--- src/rtl/sonata_pkg.sv ---
// Shared constants for the board-input path: default debounce time, gp_i field
// layout and the conditioner control-state encoding.
package sonata_pkg;

    // 5 ms at a 40 MHz system clock
    localparam int DebounceCyclesDefault = 200_000;

    localparam int GpSwitchLsb    = 0;
    localparam int GpSwitchWidth  = 8;
    localparam int GpJoystickLsb  = 8;
    localparam int GpJoystickWidth = 5;
    localparam int GpSelectBit    = 13;
    localparam int GpCardDetBit   = 14;

    // Wide enough to count up to the deepest synchroniser (4 stages)
    localparam int InitCntWidth = 3;

    typedef enum logic {
        StInit = 1'b0,
        StRun  = 1'b1
    } cond_state_e;

endpackage

--- src/rtl/debounce_channel.sv ---
// One board input: metastability synchroniser, polarity correction, stable-cycle
// counter and the accepted level with its registered rise/fall pulses.
module debounce_channel #(
    parameter int SyncStages     = 2,
    parameter int DebounceCycles = 8,
    parameter bit ActiveLow      = 1'b1
) (
    input  logic clk_i,
    input  logic rst_i,
    input  logic pin_i,
    input  logic load_i,
    input  logic run_i,
    output logic level_o,
    output logic rise_o,
    output logic fall_o
);

    localparam int CntWidth   = (DebounceCycles < 1) ? 1 : $clog2(DebounceCycles + 1);
    localparam int CntLastInt = (DebounceCycles > 0) ? DebounceCycles - 1 : 0;
    localparam logic [CntWidth-1:0] CntLast = CntWidth'(CntLastInt);

    logic [SyncStages-1:0] sync_q, sync_d;
    logic [CntWidth-1:0]   cnt_q, cnt_d;
    logic                  level_q, level_d;
    logic                  rise_q, rise_d;
    logic                  fall_q, fall_d;
    logic                  sync_lvl;
    logic                  mismatch;

    always_comb begin
        sync_d = {sync_q[SyncStages-2:0], pin_i};
    end

    assign sync_lvl = sync_q[SyncStages-1] ^ ActiveLow;
    assign mismatch = (sync_lvl != level_q);

    // Any sample equal to the current level restarts the count, so bounce never accumulates
    always_comb begin
        cnt_d   = cnt_q;
        level_d = level_q;
        rise_d  = 1'b0;
        fall_d  = 1'b0;
        if (load_i) begin
            level_d = sync_lvl;
            cnt_d   = '0;
        end else if (run_i) begin
            if (!mismatch) begin
                cnt_d = '0;
            end else if ((DebounceCycles == 0) || (cnt_q == CntLast)) begin
                level_d = sync_lvl;
                rise_d  = sync_lvl;
                fall_d  = ~sync_lvl;
                cnt_d   = '0;
            end else begin
                cnt_d = cnt_q + 1'b1;
            end
        end
    end

    always_ff @(posedge clk_i or posedge rst_i) begin
        if (rst_i) begin
            sync_q  <= '0;
            cnt_q   <= '0;
            level_q <= 1'b0;
            rise_q  <= 1'b0;
            fall_q  <= 1'b0;
        end else begin
            sync_q  <= sync_d;
            cnt_q   <= cnt_d;
            level_q <= level_d;
            rise_q  <= rise_d;
            fall_q  <= fall_d;
        end
    end

    assign level_o = level_q;
    assign rise_o  = rise_q;
    assign fall_o  = fall_q;

endmodule

--- src/rtl/board_input_conditioner.sv ---
// Conditions raw board pads into debounced levels, edge pulses and sticky,
// individually enabled edge events with a combined interrupt.
module board_input_conditioner
    import sonata_pkg::*;
#(
    parameter int               Width          = 16,
    parameter int               SyncStages     = 2,
    parameter int               DebounceCycles = DebounceCyclesDefault,
    parameter logic [Width-1:0] ActiveLowMask  = '1
) (
    input  logic             clk_sys_i,
    input  logic             rst_sys_i,
    input  logic [Width-1:0] pins_i,
    input  logic [Width-1:0] rise_en_i,
    input  logic [Width-1:0] fall_en_i,
    input  logic [Width-1:0] event_clr_i,
    output logic [Width-1:0] level_o,
    output logic [Width-1:0] rise_o,
    output logic [Width-1:0] fall_o,
    output logic [Width-1:0] event_o,
    output logic             irq_o,
    output logic             ready_o
);

    cond_state_e             state_q, state_d;
    logic [InitCntWidth-1:0] init_cnt_q, init_cnt_d;
    logic [Width-1:0]        event_q, event_d;
    logic                    load;
    logic                    run;

    // INIT waits for the synchronisers to fill, then takes the pins as-is without edges
    always_comb begin
        state_d    = state_q;
        init_cnt_d = init_cnt_q;
        load       = 1'b0;
        run        = 1'b0;
        case (state_q)
            StInit: begin
                if (init_cnt_q == InitCntWidth'(SyncStages)) begin
                    load    = 1'b1;
                    state_d = StRun;
                end else begin
                    init_cnt_d = init_cnt_q + 1'b1;
                end
            end
            StRun: begin
                run = 1'b1;
            end
        endcase
    end

    for (genvar i = 0; i < Width; i++) begin : g_chan
        debounce_channel #(
            .SyncStages    (SyncStages),
            .DebounceCycles(DebounceCycles),
            .ActiveLow     (ActiveLowMask[i])
        ) u_chan (
            .clk_i  (clk_sys_i),
            .rst_i  (rst_sys_i),
            .pin_i  (pins_i[i]),
            .load_i (load),
            .run_i  (run),
            .level_o(level_o[i]),
            .rise_o (rise_o[i]),
            .fall_o (fall_o[i])
        );
    end

    // A new edge wins over a clear arriving in the same cycle
    always_comb begin
        event_d = (event_q & ~event_clr_i)
                | (rise_o & rise_en_i)
                | (fall_o & fall_en_i);
    end

    always_ff @(posedge clk_sys_i or posedge rst_sys_i) begin
        if (rst_sys_i) begin
            state_q    <= StInit;
            init_cnt_q <= '0;
            event_q    <= '0;
        end else begin
            state_q    <= state_d;
            init_cnt_q <= init_cnt_d;
            event_q    <= event_d;
        end
    end

    assign event_o = event_q;
    assign irq_o   = |event_q;
    assign ready_o = (state_q == StRun);

endmodule

--- config.mk ---
export PLATFORM = asap7
export DESIGN_NAME = board_input_conditioner
export DESIGN_NICKNAME = d
export VERILOG_FILES = /design/src/rtl/sonata_pkg.sv /design/src/rtl/debounce_channel.sv /design/src/rtl/board_input_conditioner.sv
export SDC_FILE = /design/constraint.sdc
export NUM_CORES = 1
export LEC_CHECK = 0
export ABC_CLOCK_PERIOD_IN_PS = 950
export BUFFER_PORTS_ARGS = -buffer_cell BUFx4_ASAP7_75t_R
export CAP_MARGIN = 25
export CELL_PAD_IN_SITES_DETAIL_PLACEMENT = 2
export CELL_PAD_IN_SITES_GLOBAL_PLACEMENT = 2
export CORE_ASPECT_RATIO = 1.5
export CORE_MARGIN = 1
export CORE_UTILIZATION = 25
export CORNER = BC
export CTS_BUF_LIST = BUFx4_ASAP7_75t_R BUFx8_ASAP7_75t_R
export DETAILED_ROUTE_END_ITERATION = 7
export GPL_ROUTABILITY_DRIVEN = 0
export GPL_TIMING_DRIVEN = 0
export PLACE_DENSITY = 0.65
export SETUP_SLACK_MARGIN = 50.0
export SLEW_MARGIN = 15
export SYNTH_ARGS = -nofsm -noshare
export SYNTH_HDL_FRONTEND = slang
export SYNTH_SLANG_ARGS = --single-unit
--- constraint.sdc ---
# times in ps, capacitances in fF
create_clock -name clk_sys_i -period 950 [get_ports clk_sys_i]
set_clock_uncertainty 15 [all_clocks]
set_input_delay 142.5 -clock clk_sys_i [delete_from_list [all_inputs] [get_ports clk_sys_i]]
set_output_delay 142.5 -clock clk_sys_i [all_outputs]
set_load 1 [all_outputs]
==> results of run 1 <==
## area by class of cell
class | count | area [sq um] | area share, %
Clock inverter | 10 | 0.598 | 0.174
Inverter | 218 | 9.61 | 2.80
Tap cell | 383 | 11.2 | 3.26
Tie cell | 388 | 17.0 | 4.95
Sequential cell | 388 | 147 | 42.9
Buffer | 123 | 9.24 | 2.70
Timing Repair Buffer | 136 | 15.0 | 4.37
Multi-Input combinational cell | 1153 | 121 | 35.2
Clock buffer | 74 | 12.4 | 3.63
## worst max path at each step
stage	from	to	slack [ps]	cells past startpoint
6_report	event_o[7]	irq_o	550	4
5_1_grt	event_o[7]	irq_o	536	4
4_1_cts	event_o[7]	irq_o	542	4
3_5_place_dp	event_o[7]	irq_o	621	4
3_3_place_gp	rst_sys_i	g_chan[10].u_chan.cnt_q[11]	264	2
2_1_floorplan	rst_sys_i	event_o[0]	424	1
## layer usage
metal / global-route usage, % / vias to the layer above / part of all wire, %
M3: 15.0 / 788 / 52
M4: 1.45 / 98 / 5.6
M1: - / 7283 / -
M7: 0 / - / 0
M5: 1.29 / 0 / 2.1
M6: 0 / 0 / 0
M2: 15.3 / 12100 / 40
## stage by stage
step	std cells	hold slack (ps)	total power, mW	setup WS [ps]	utilization [%]
6_report	2873	14.1	1.07	550	30.1
2_1_floorplan	2270	15.8	0.485	424	-
5_1_grt	2873	16.5	1.11	536	30.1
3_5_place_dp	2789	16.5	0.512	621	28.9
3_3_place_gp	2784	16.1	0.509	264	28.8
4_1_cts	2873	14.3	1.09	542	30.1
## sequential cells by signal (all words and copies together), names as in the netlist
register and count:
g_chan.u_chan.cnt_q 288, g_chan.u_chan.sync_q 32, event_o 16, g_chan.u_chan.fall_o 16, g_chan.u_chan.level_o 16, g_chan.u_chan.rise_o 16
init_cnt_q 3, ready_o 1
## cell usage after synthesis (all sizes together)
library cell,instances
DFFASRHQN,388
INV,218
OAI21,166
AND3,154
OR3,148
BUF,123
OR4,99
OA211,95
AND2,90
NAND2,78
OR2,60
OR5,40
XNOR2,40
XOR2,39
NOR2,32
AO21,31
AND4,22
OA222,16
OA21,11
AND5,9
NOR3,7
AOI21,4
NAND3,3
AO31,2
AO32,2
AOI211,2
OA31,2
AO22,1
TIEHI,1
## cell families (layout without fill, tap and decap cells)
kind of cell | Yosys count | in the layout | synth area share, %
compound gates | 332 | 332 | 13.7
other cells | 1 | 388 | 0.0153
simple gates | 742 | 742 | 24.1
buf+inv | 341 | 561 | 6.55
flops | 388 | 388 | 51.3
xor+xnor | 79 | 79 | 4.42
## worst max-delay path, stage by stage, from the launching register on
cell         delay [ps]
DFFASRHQNx1          60
AND4x1               36
AND5x1               43
NAND2x1               9
BUFx4                20
## layout by cell type, fill, tap and decap left out, drive strengths merged, types with 31 or more instances in the layout
master	count
OAI21	166
OR4	99
AO21	31
TIEHI	388
OR3	148
DFFASRHQN	388
INV	228
AND2	90
NOR2	32
BUF	333
OR2	60
NAND2	78
OR5	40
XNOR2	40
AND3	154
OA211	95
XOR2	39
## power by group
| part | total (mW) | switching (mW) | internal, mW | leakage [nW] |
|---|---|---|---|---|
| Clock | 0.569 | 0.232 | 0.336 | 11.1 |
| Sequential | 0.399 | 0.0172 | 0.381 | 39.9 |
| Combinational | 0.106 | 0.0606 | 0.0451 | 110 |
| Total | 1.07 | 0.310 | 0.763 | 161 |
==> impl_metrics.ini, run 1 <==
[floorplanning]
chipWidth_um = 29.7
rows = 153
die_y_um = 43.5
io_pins = 132
die-area_sq_um = 1290
initial_utilization_pct = 25.2
core_sq_um = 1140

[clocking]
h-tree-depth = 2
clkSlewWorstSetupHoldPaths_ps = 12
cts_root_buf = BUFx8
cts_resized = 0
cts_made_buffers = 47
clk_latency_ps = 68
cts_setup_buffers = 0
clockBufferDepth = 3
cts_sinks = 388
cts_tree = done
ctsHoldBuffers = 0

[routing]
drt_iter0_drc = 483
wl_per_cell_um = 2.59
routedLengthm2_um = 2970
final_antenna_net_count = 0
routed_wirelength_um = 7440
post-route-drc-count = 0
wl_m4_um = 416
dr_wl_m3_um = 3890
viasPerCell = 7.07
vias = 20300
drt_pass1_iterations = 5

[worst_setup_path]
rr_endpoint = g_chan[3].u_chan.cnt_q[6]
critPathLaunchType = register
timing.rr.start = init_cnt_q[0]
cp.required_ps = 793
criticalPathCategory = reg -> out
rr_worst_depth = 9
reg2reg_setup_slack_ps = 647
end_kind = output port
path_max_fanout = 3
arrival_ps = 243

[hold_path]
hold_path_end = g_chan[4].u_chan.sync_q[1]
hp-class = reg -> reg
min_path_cells = 1
worstHoldStart = g_chan[4].u_chan.sync_q[0]

[final_layout]
layout-drive-gt1-share_pct = 28.4
final_cell_area_sq_um = 343
syn2layout_area_growth_pct = 19.6
fillCellCount = 5919
antenna_cells = 0
fin_nets = 2521

[grt]
grt_pass1_vias = 19800
overflow = 0
grt_max_degree = 81
grt_pass1_wl_um = 11300
gr-usage-all-layers_pct = 6.84

[sta]
setup_tns_ps = 0
tightest_slew_ps = 271
fmax_mhz = 2500
hold_viol_final = 0
max_slew_margin_pct = 15.4
rsz0062_at_grt = no
period_share_pct = 42.1
finalSetupViolations = 0
post-route-min-period_ps = 400
slew_violations = 0

[logic_synthesis]
syn-cell-area_sq_um = 287
synthDistinctLibCells = 36
avgSynthCellArea_sq_um = 0.152
synthTopCellsByArea = DFFASRHQNx1, OAI21x1, AND3x1
yosysTopAreaCell = DFFASRHQNx1
yosysTopAreaCellShare_pct = 51.3
ys.warnings.count = 1
synth_seq_area_share_pct = 51.3
synth-seq-cells = 388
syn-instance-count = 1883

[placed_design]
io_buffers = 131
hpwlAfterDp_um = 5250
placed_cell_area_sq_um = 330

[power_and_ir_drop]
vdd_drop_max_mv = 1.37
power_density_nw_per_um2 = 3130
power.leakage_nw = 161

[status]
status = complete, no violations

[run]
maxCapViolations = 0
Note: power is estimated with default switching activity, not from simulation.
==> run 2, diff against run 1 <==
Settings changed: ABC_CLOCK_PERIOD_IN_PS 950 to 380.
Clock period 950 ps to 380 ps, I/O delays scaled along.
==> run 2 against run 1 <==
The flow now finishes with violations (max-slew violations). Critical endpoint is now g_chan[12].u_chan.cnt_q[1]. Highest routed layer unchanged. Setup slack got worse by 480 ps. Die area stayed put. Global-route usage up 0.14 points. Wire length increased by 2.1%. Critical path depth is 4 higher. Core utilization increased by 0.43 points. Non-clock buffer count grew 82. Combinational power increased to 2.6 times the previous value. Design area grew 1.4%. Sequential share of layout area fell by 0.61 points. Via count rose by 1.1%. Total power up 140%.
==> impl_metrics.ini, run 2 (synthesis gave the netlist of run 1 again) <==
[status]
status = finished, violations left
violations = max-slew violations

[floorplanning]
io_pins = 132
chipWidth_um = 29.7
rows = 153
die-area_sq_um = 1290
die_y_um = 43.5
initial_utilization_pct = 25.2
core_sq_um = 1140

[sta]
rsz0062_at_grt = no
slew_violations = 90
tightest_slew_ps = 358
fmax_mhz = 3230
max_slew_margin_pct = -11.8
post-route-min-period_ps = 309
hold_viol_final = 0
finalSetupViolations = 0
period_share_pct = 81.4

[worst_setup_path]
slowest_delay_ps = 39
critPathLaunchType = register
cp.required_ps = 418
end_kind = register
crit_slowest_cell = DFFASRHQNx1
criticalPathCategory = reg -> reg
arrival_ps = 347
cp_common_cell = BUFx2
path_cells = BUFx2, NAND2x1, OA21x2, BUFx3, BUFx2, BUFx3, BUFx2, OA211x2
path_max_fanout = 10

[clocking]
clkSlewWorstSetupHoldPaths_ps = 12
cts_root_buf = BUFx8
clockBufferDepth = 3
clk_latency_ps = 68
cts_made_buffers = 45
h-tree-depth = 2
cts_tree = done
cts_sinks = 388

[routing]
routed_wirelength_um = 7590
viasPerCell = 6.96
drt_iter0_drc = 418
final_antenna_net_count = 0
drt_pass1_iterations = 4
post-route-drc-count = 0
wl_per_cell_um = 2.58
vias = 20500

[power_and_ir_drop]
comb_power_share_pct = 10.7
power_frac_clock_pct = 50.9
p_switching_mw = 0.766
power.leakage_nw = 165
power_mw = 2.60
power_density_nw_per_um2 = 7490
p_sw_share_pct = 29.4
p_int_mw = 1.84
vdd_drop_max_mv = 2.69
p_seq_share_pct = 38.3

[placed_design]
dp_cells = 2788
io_buffers = 131
hpwlAfterDp_um = 5240

[final_layout]
seq_area_sq_um = 147
reg_top3 = g_chan.u_chan.cnt_q (288), g_chan.u_chan.sync_q (32)
utilization_pct = 30.5
layout-drive-gt1-share_pct = 30.4
fillCellCount = 5999
syn2layout_area_growth_pct = 21.3
multi_input_area_sq_um = 121
largest_reg_flops = 288
fin_cells = 2948
antenna_cells = 0
fin_nets = 2601
layout_common_cells = DFFASRHQNx1, TIEHIx1, INVx1
top_register = g_chan.u_chan.cnt_q

[grt]
grt_pass1_wl_um = 11600
overflow = 0
grt_max_degree = 121
gr-usage-all-layers_pct = 6.98
grt_pass1_vias = 20300

[hold_path]
hp-class = in -> async

[run]
maxCapViolations = 0
[run 2: stage by stage]
stage	TNS, ps	instance area (sq um)	hold WS [ps]	setup slack [ps]
floorplan	0	304	15.8	65.6
global placement	-14380	328	16.1	-71.9
detailed placement	0	330	16.3	75.8
CTS	0	347	5.52	55.5
global route	0	348	6.79	54.2
finish	0	348	11.0	70.6
[run 2: power by group through the flow]
stage / Clock, mW / Combinational [mW] / Sequential (mW)
detailed placement: 0 / 0.262 / 1.02
finish: 1.33 / 0.280 / 0.997
floorplan: 0 / 0.199 / 1.01
global placement: 0 / 0.252 / 1.02
CTS: 1.36 / 0.278 / 0.997
global route: 1.41 / 0.297 / 0.999
[run 2: layer usage]
metal  wire length [um]  GRT usage [%]
M7                    0              0
M6                    0              0
M4                  471           1.56
M3                 4030           15.6
M5                  150           1.27
M2                 2940           15.4
[run 2: layout make-up]
class / count / share of cell area [%]
Sequential cell: 388 / 42.3
Multi-Input combinational cell: 1153 / 34.7
Timing Repair Buffer: 218 / 6.08
Tie cell: 388 / 4.88
Clock buffer: 70 / 3.25
Tap cell: 383 / 3.21
Inverter: 218 / 2.78
Buffer: 123 / 2.66
Clock inverter: 7 / 0.126
[run 2: worst paths after layout]
check                                        endpoint  cells after the start                        from  slack (ps)
max                        g_chan[12].u_chan.cnt_q[1]                      8               init_cnt_q[0]          71
min                          g_chan[13].u_chan.rise_o                      4                   rst_sys_i          11
max reg2reg                g_chan[12].u_chan.cnt_q[1]                      8               init_cnt_q[0]          71
min reg2reg                g_chan[3].u_chan.sync_q[1]                      1  g_chan[3].u_chan.sync_q[0]          16
max in group asynchronous    g_chan[14].u_chan.rise_o                      5                   rst_sys_i         197
min in group clk_sys_i     g_chan[1].u_chan.sync_q[0]                      4                   pins_i[1]          15
[run 2: worst max-delay path: cells and delay by family (launching register included)]
kind / cells / cell delay [ps]
AND/OR/NAND/NOR: 1 / 17
buffers and inverters: 5 / 153
AO/OA/AOI/OAI: 2 / 53
flip-flops: 1 / 39
[run 2: timing repair]
action,CTS,global route
endpoints found under the setup margin,0,1
setup buffers,0,1
resized for setup,0,0
endpoints found under the hold margin,33,0
hold buffers,81,0
==> run 3, diff against run 2 <==
Settings changed: ABC_CLOCK_PERIOD_IN_PS 380 to 275, PLACE_DENSITY 0.65 to 0.66.
Clock period 380 ps to 275 ps, I/O delays scaled along.
==> run 3 against run 2 <==
The run now ends clean. Sequential share of layout area is 5.4 points lower. Sequential power is 37% higher. Die area stayed put. Via count is 11% higher. Combinational power is 90% higher. Core utilization is 4.4 points higher. Maximum frequency is 16% higher. Largest power group unchanged.
==> impl_metrics.ini, run 3 (synthesis gave the netlist of run 1 again) <==
[status]
status = complete, no violations

[floorplanning]
initial_utilization_pct = 25.2
io_pins = 132
die_y_um = 43.5
chipWidth_um = 29.7
core_sq_um = 1140
rows = 153
die-area_sq_um = 1290

[routing]
drt_iter0_drc = 390
routed_wirelength_um = 8970
final_antenna_net_count = 0
wl_per_cell_um = 2.74
drt_pass1_iterations = 3
viasPerCell = 6.98
vias = 22900
post-route-drc-count = 0

[placed_design]
placed_cell_area_sq_um = 332
hpwlAfterDp_um = 5360
io_buffers = 131
pre_cts_ws_ps = -17.5

[worst_setup_path]
crit_slowest_cell = DFFASRHQNx1
critPathLaunchType = register
end_kind = register
cp_common_cell = BUFx12f
path_cells = BUFx3, NAND2x2, OA21x2, BUFx6f, BUFx12f, BUFx12f, BUFx12f, OR4x1, XOR2x2, AND2x2
cp.required_ps = 313
criticalPathCategory = reg -> reg
arrival_ps = 304
slowest_delay_ps = 41
path_max_fanout = 7

[clocking]
clk_latency_ps = 68
clockBufferDepth = 3
clkSlewWorstSetupHoldPaths_ps = 13
cts_tree = done
h-tree-depth = 2
cts_root_buf = BUFx8
cts_made_buffers = 46
cts_sinks = 388

[final_layout]
fin_nets = 2928
layout_common_cells = DFFASRHQNx1, TIEHIx1, INVx1
top_register = g_chan.u_chan.cnt_q
final_cell_area_sq_um = 398
reg_top3 = g_chan.u_chan.cnt_q (288), g_chan.u_chan.sync_q (32)
layout-drive-gt1-share_pct = 40.2
fillCellCount = 6222
antenna_cells = 0
syn2layout_area_growth_pct = 38.9
largest_reg_flops = 288

[power_and_ir_drop]
comb_power_share_pct = 14.1
power_frac_clock_pct = 49.8
p_sw_share_pct = 29.5
power_density_nw_per_um2 = 9480
power.leakage_nw = 240
p_int_mw = 2.66
p_switching_mw = 1.11
vdd_drop_max_mv = 3.79
p_seq_share_pct = 36.2

[grt]
gr-usage-all-layers_pct = 7.97
grt_pass1_vias = 21500
overflow = 0
grt_pass1_wl_um = 12900
grt_max_degree = 108

[sta]
finalWorstSetupSlack_ps = 9.25
post-route-min-period_ps = 266
period_share_pct = 96.6
fmax_mhz = 3760
slew_violations = 0
max_slew_margin_pct = 15.5
finalSetupViolations = 0
rsz0062_at_grt = yes
hold_viol_final = 0
tightest_slew_ps = 270

[hold_path]
hp-class = in -> reg

[run]
maxCapViolations = 0
==> run 3: cell types whose count changed in the layout (fill, tap and decap cells not counted), moves of 9 or more <==
cell     delta
AND2x4     +21
NAND2x2    +13
BUFx4       -9
INVx1       -9
BUFx12f    +55
BUFx3     +140
AO21x1      -9
NAND2x1    -13
AO21x2     +11
BUFx6f    +127
AND2x2     -21
==> run 3: final timing paths <==
| path | startpoint | to | slack [ps] | cells after the start |
|---|---|---|---|---|
| worst max register to register | init_cnt_q[0] | g_chan[15].u_chan.cnt_q[11] | 9 | 10 |
| worst max-delay path | init_cnt_q[0] | g_chan[15].u_chan.cnt_q[11] | 9 | 10 |
| min in group asynchronous | rst_sys_i | g_chan[12].u_chan.cnt_q[13] | 17 | 5 |
| worst min-delay path | pins_i[7] | g_chan[7].u_chan.sync_q[0] | 10 | 5 |
| max in group asynchronous | rst_sys_i | g_chan[4].u_chan.sync_q[0] | 44 | 9 |
| worst min register to register | g_chan[2].u_chan.sync_q[0] | g_chan[2].u_chan.sync_q[1] | 14 | 1 |
==> run 3: final cells by class <==
class | count | area (sq um) | share of cell area [%]
tie cells | 388 | 17.0 | 4.26
inverters | 218 | 9.93 | 2.49
clock inverters | 9 | 0.583 | 0.146
clock buffers | 71 | 11.5 | 2.90
plain buffers | 123 | 16.8 | 4.21
well taps | 383 | 11.2 | 2.80
multi-input cells | 1157 | 125 | 31.4
flip-flops and latches | 388 | 147 | 36.9
repair buffers | 540 | 59.2 | 14.9
==> run 3: layer usage <==
layer  up-vias  routed length, um  track usage [%]
M7           -                  0                0
M6           0                  0                0
M5           0                180             1.42
M4         122                552             1.29
M3        1001               4920             18.2
M2       13700               3320             17.4
M1        8098                  -                -
==> run 3: worst max-delay path, delay by kind of cell, from the launching register on <==
family          cells  cell delay [ps]
buf+inv             5               78
xor+xnor            1               27
simple gates        3               57
flops               1               41
compound gates      1               23
==> run 3: metrics by stage <==
stage | TNS, ps | power [mW] | std cells | hold WS, ps | util [%]
2_1_floorplan | 0 | 1.68 | 2270 | 15.8 | -
3_3_place_gp | -9213 | 1.76 | 2784 | 16.0 | 29.0
3_5_place_dp | -858 | 1.77 | 2788 | 16.3 | 29.1
4_1_cts | 0 | 3.76 | 3187 | 1.51 | 33.7
5_1_grt | 0 | 3.90 | 3277 | 4.02 | 34.9
6_report | 0 | 3.78 | 3277 | 9.93 | 34.9
==> run 3: power by group through the flow <==
stage	combinational [mW]	sequential (mW)	clock [mW]
floorplan	0.280	1.40	0
global placement	0.353	1.41	0
detailed placement	0.368	1.41	0
CTS	0.480	1.37	1.91
global route	0.556	1.37	1.98
finish	0.531	1.37	1.88
==> run 3: what timing repair did <==
action,in CTS,in global routing
pin swaps,174,140
setup buffers,149,83
cloned,38,6
setup endpoints to repair,340,438
resized for setup,276,130
endpoints found under the hold margin,84,0
hold buffers,132,0
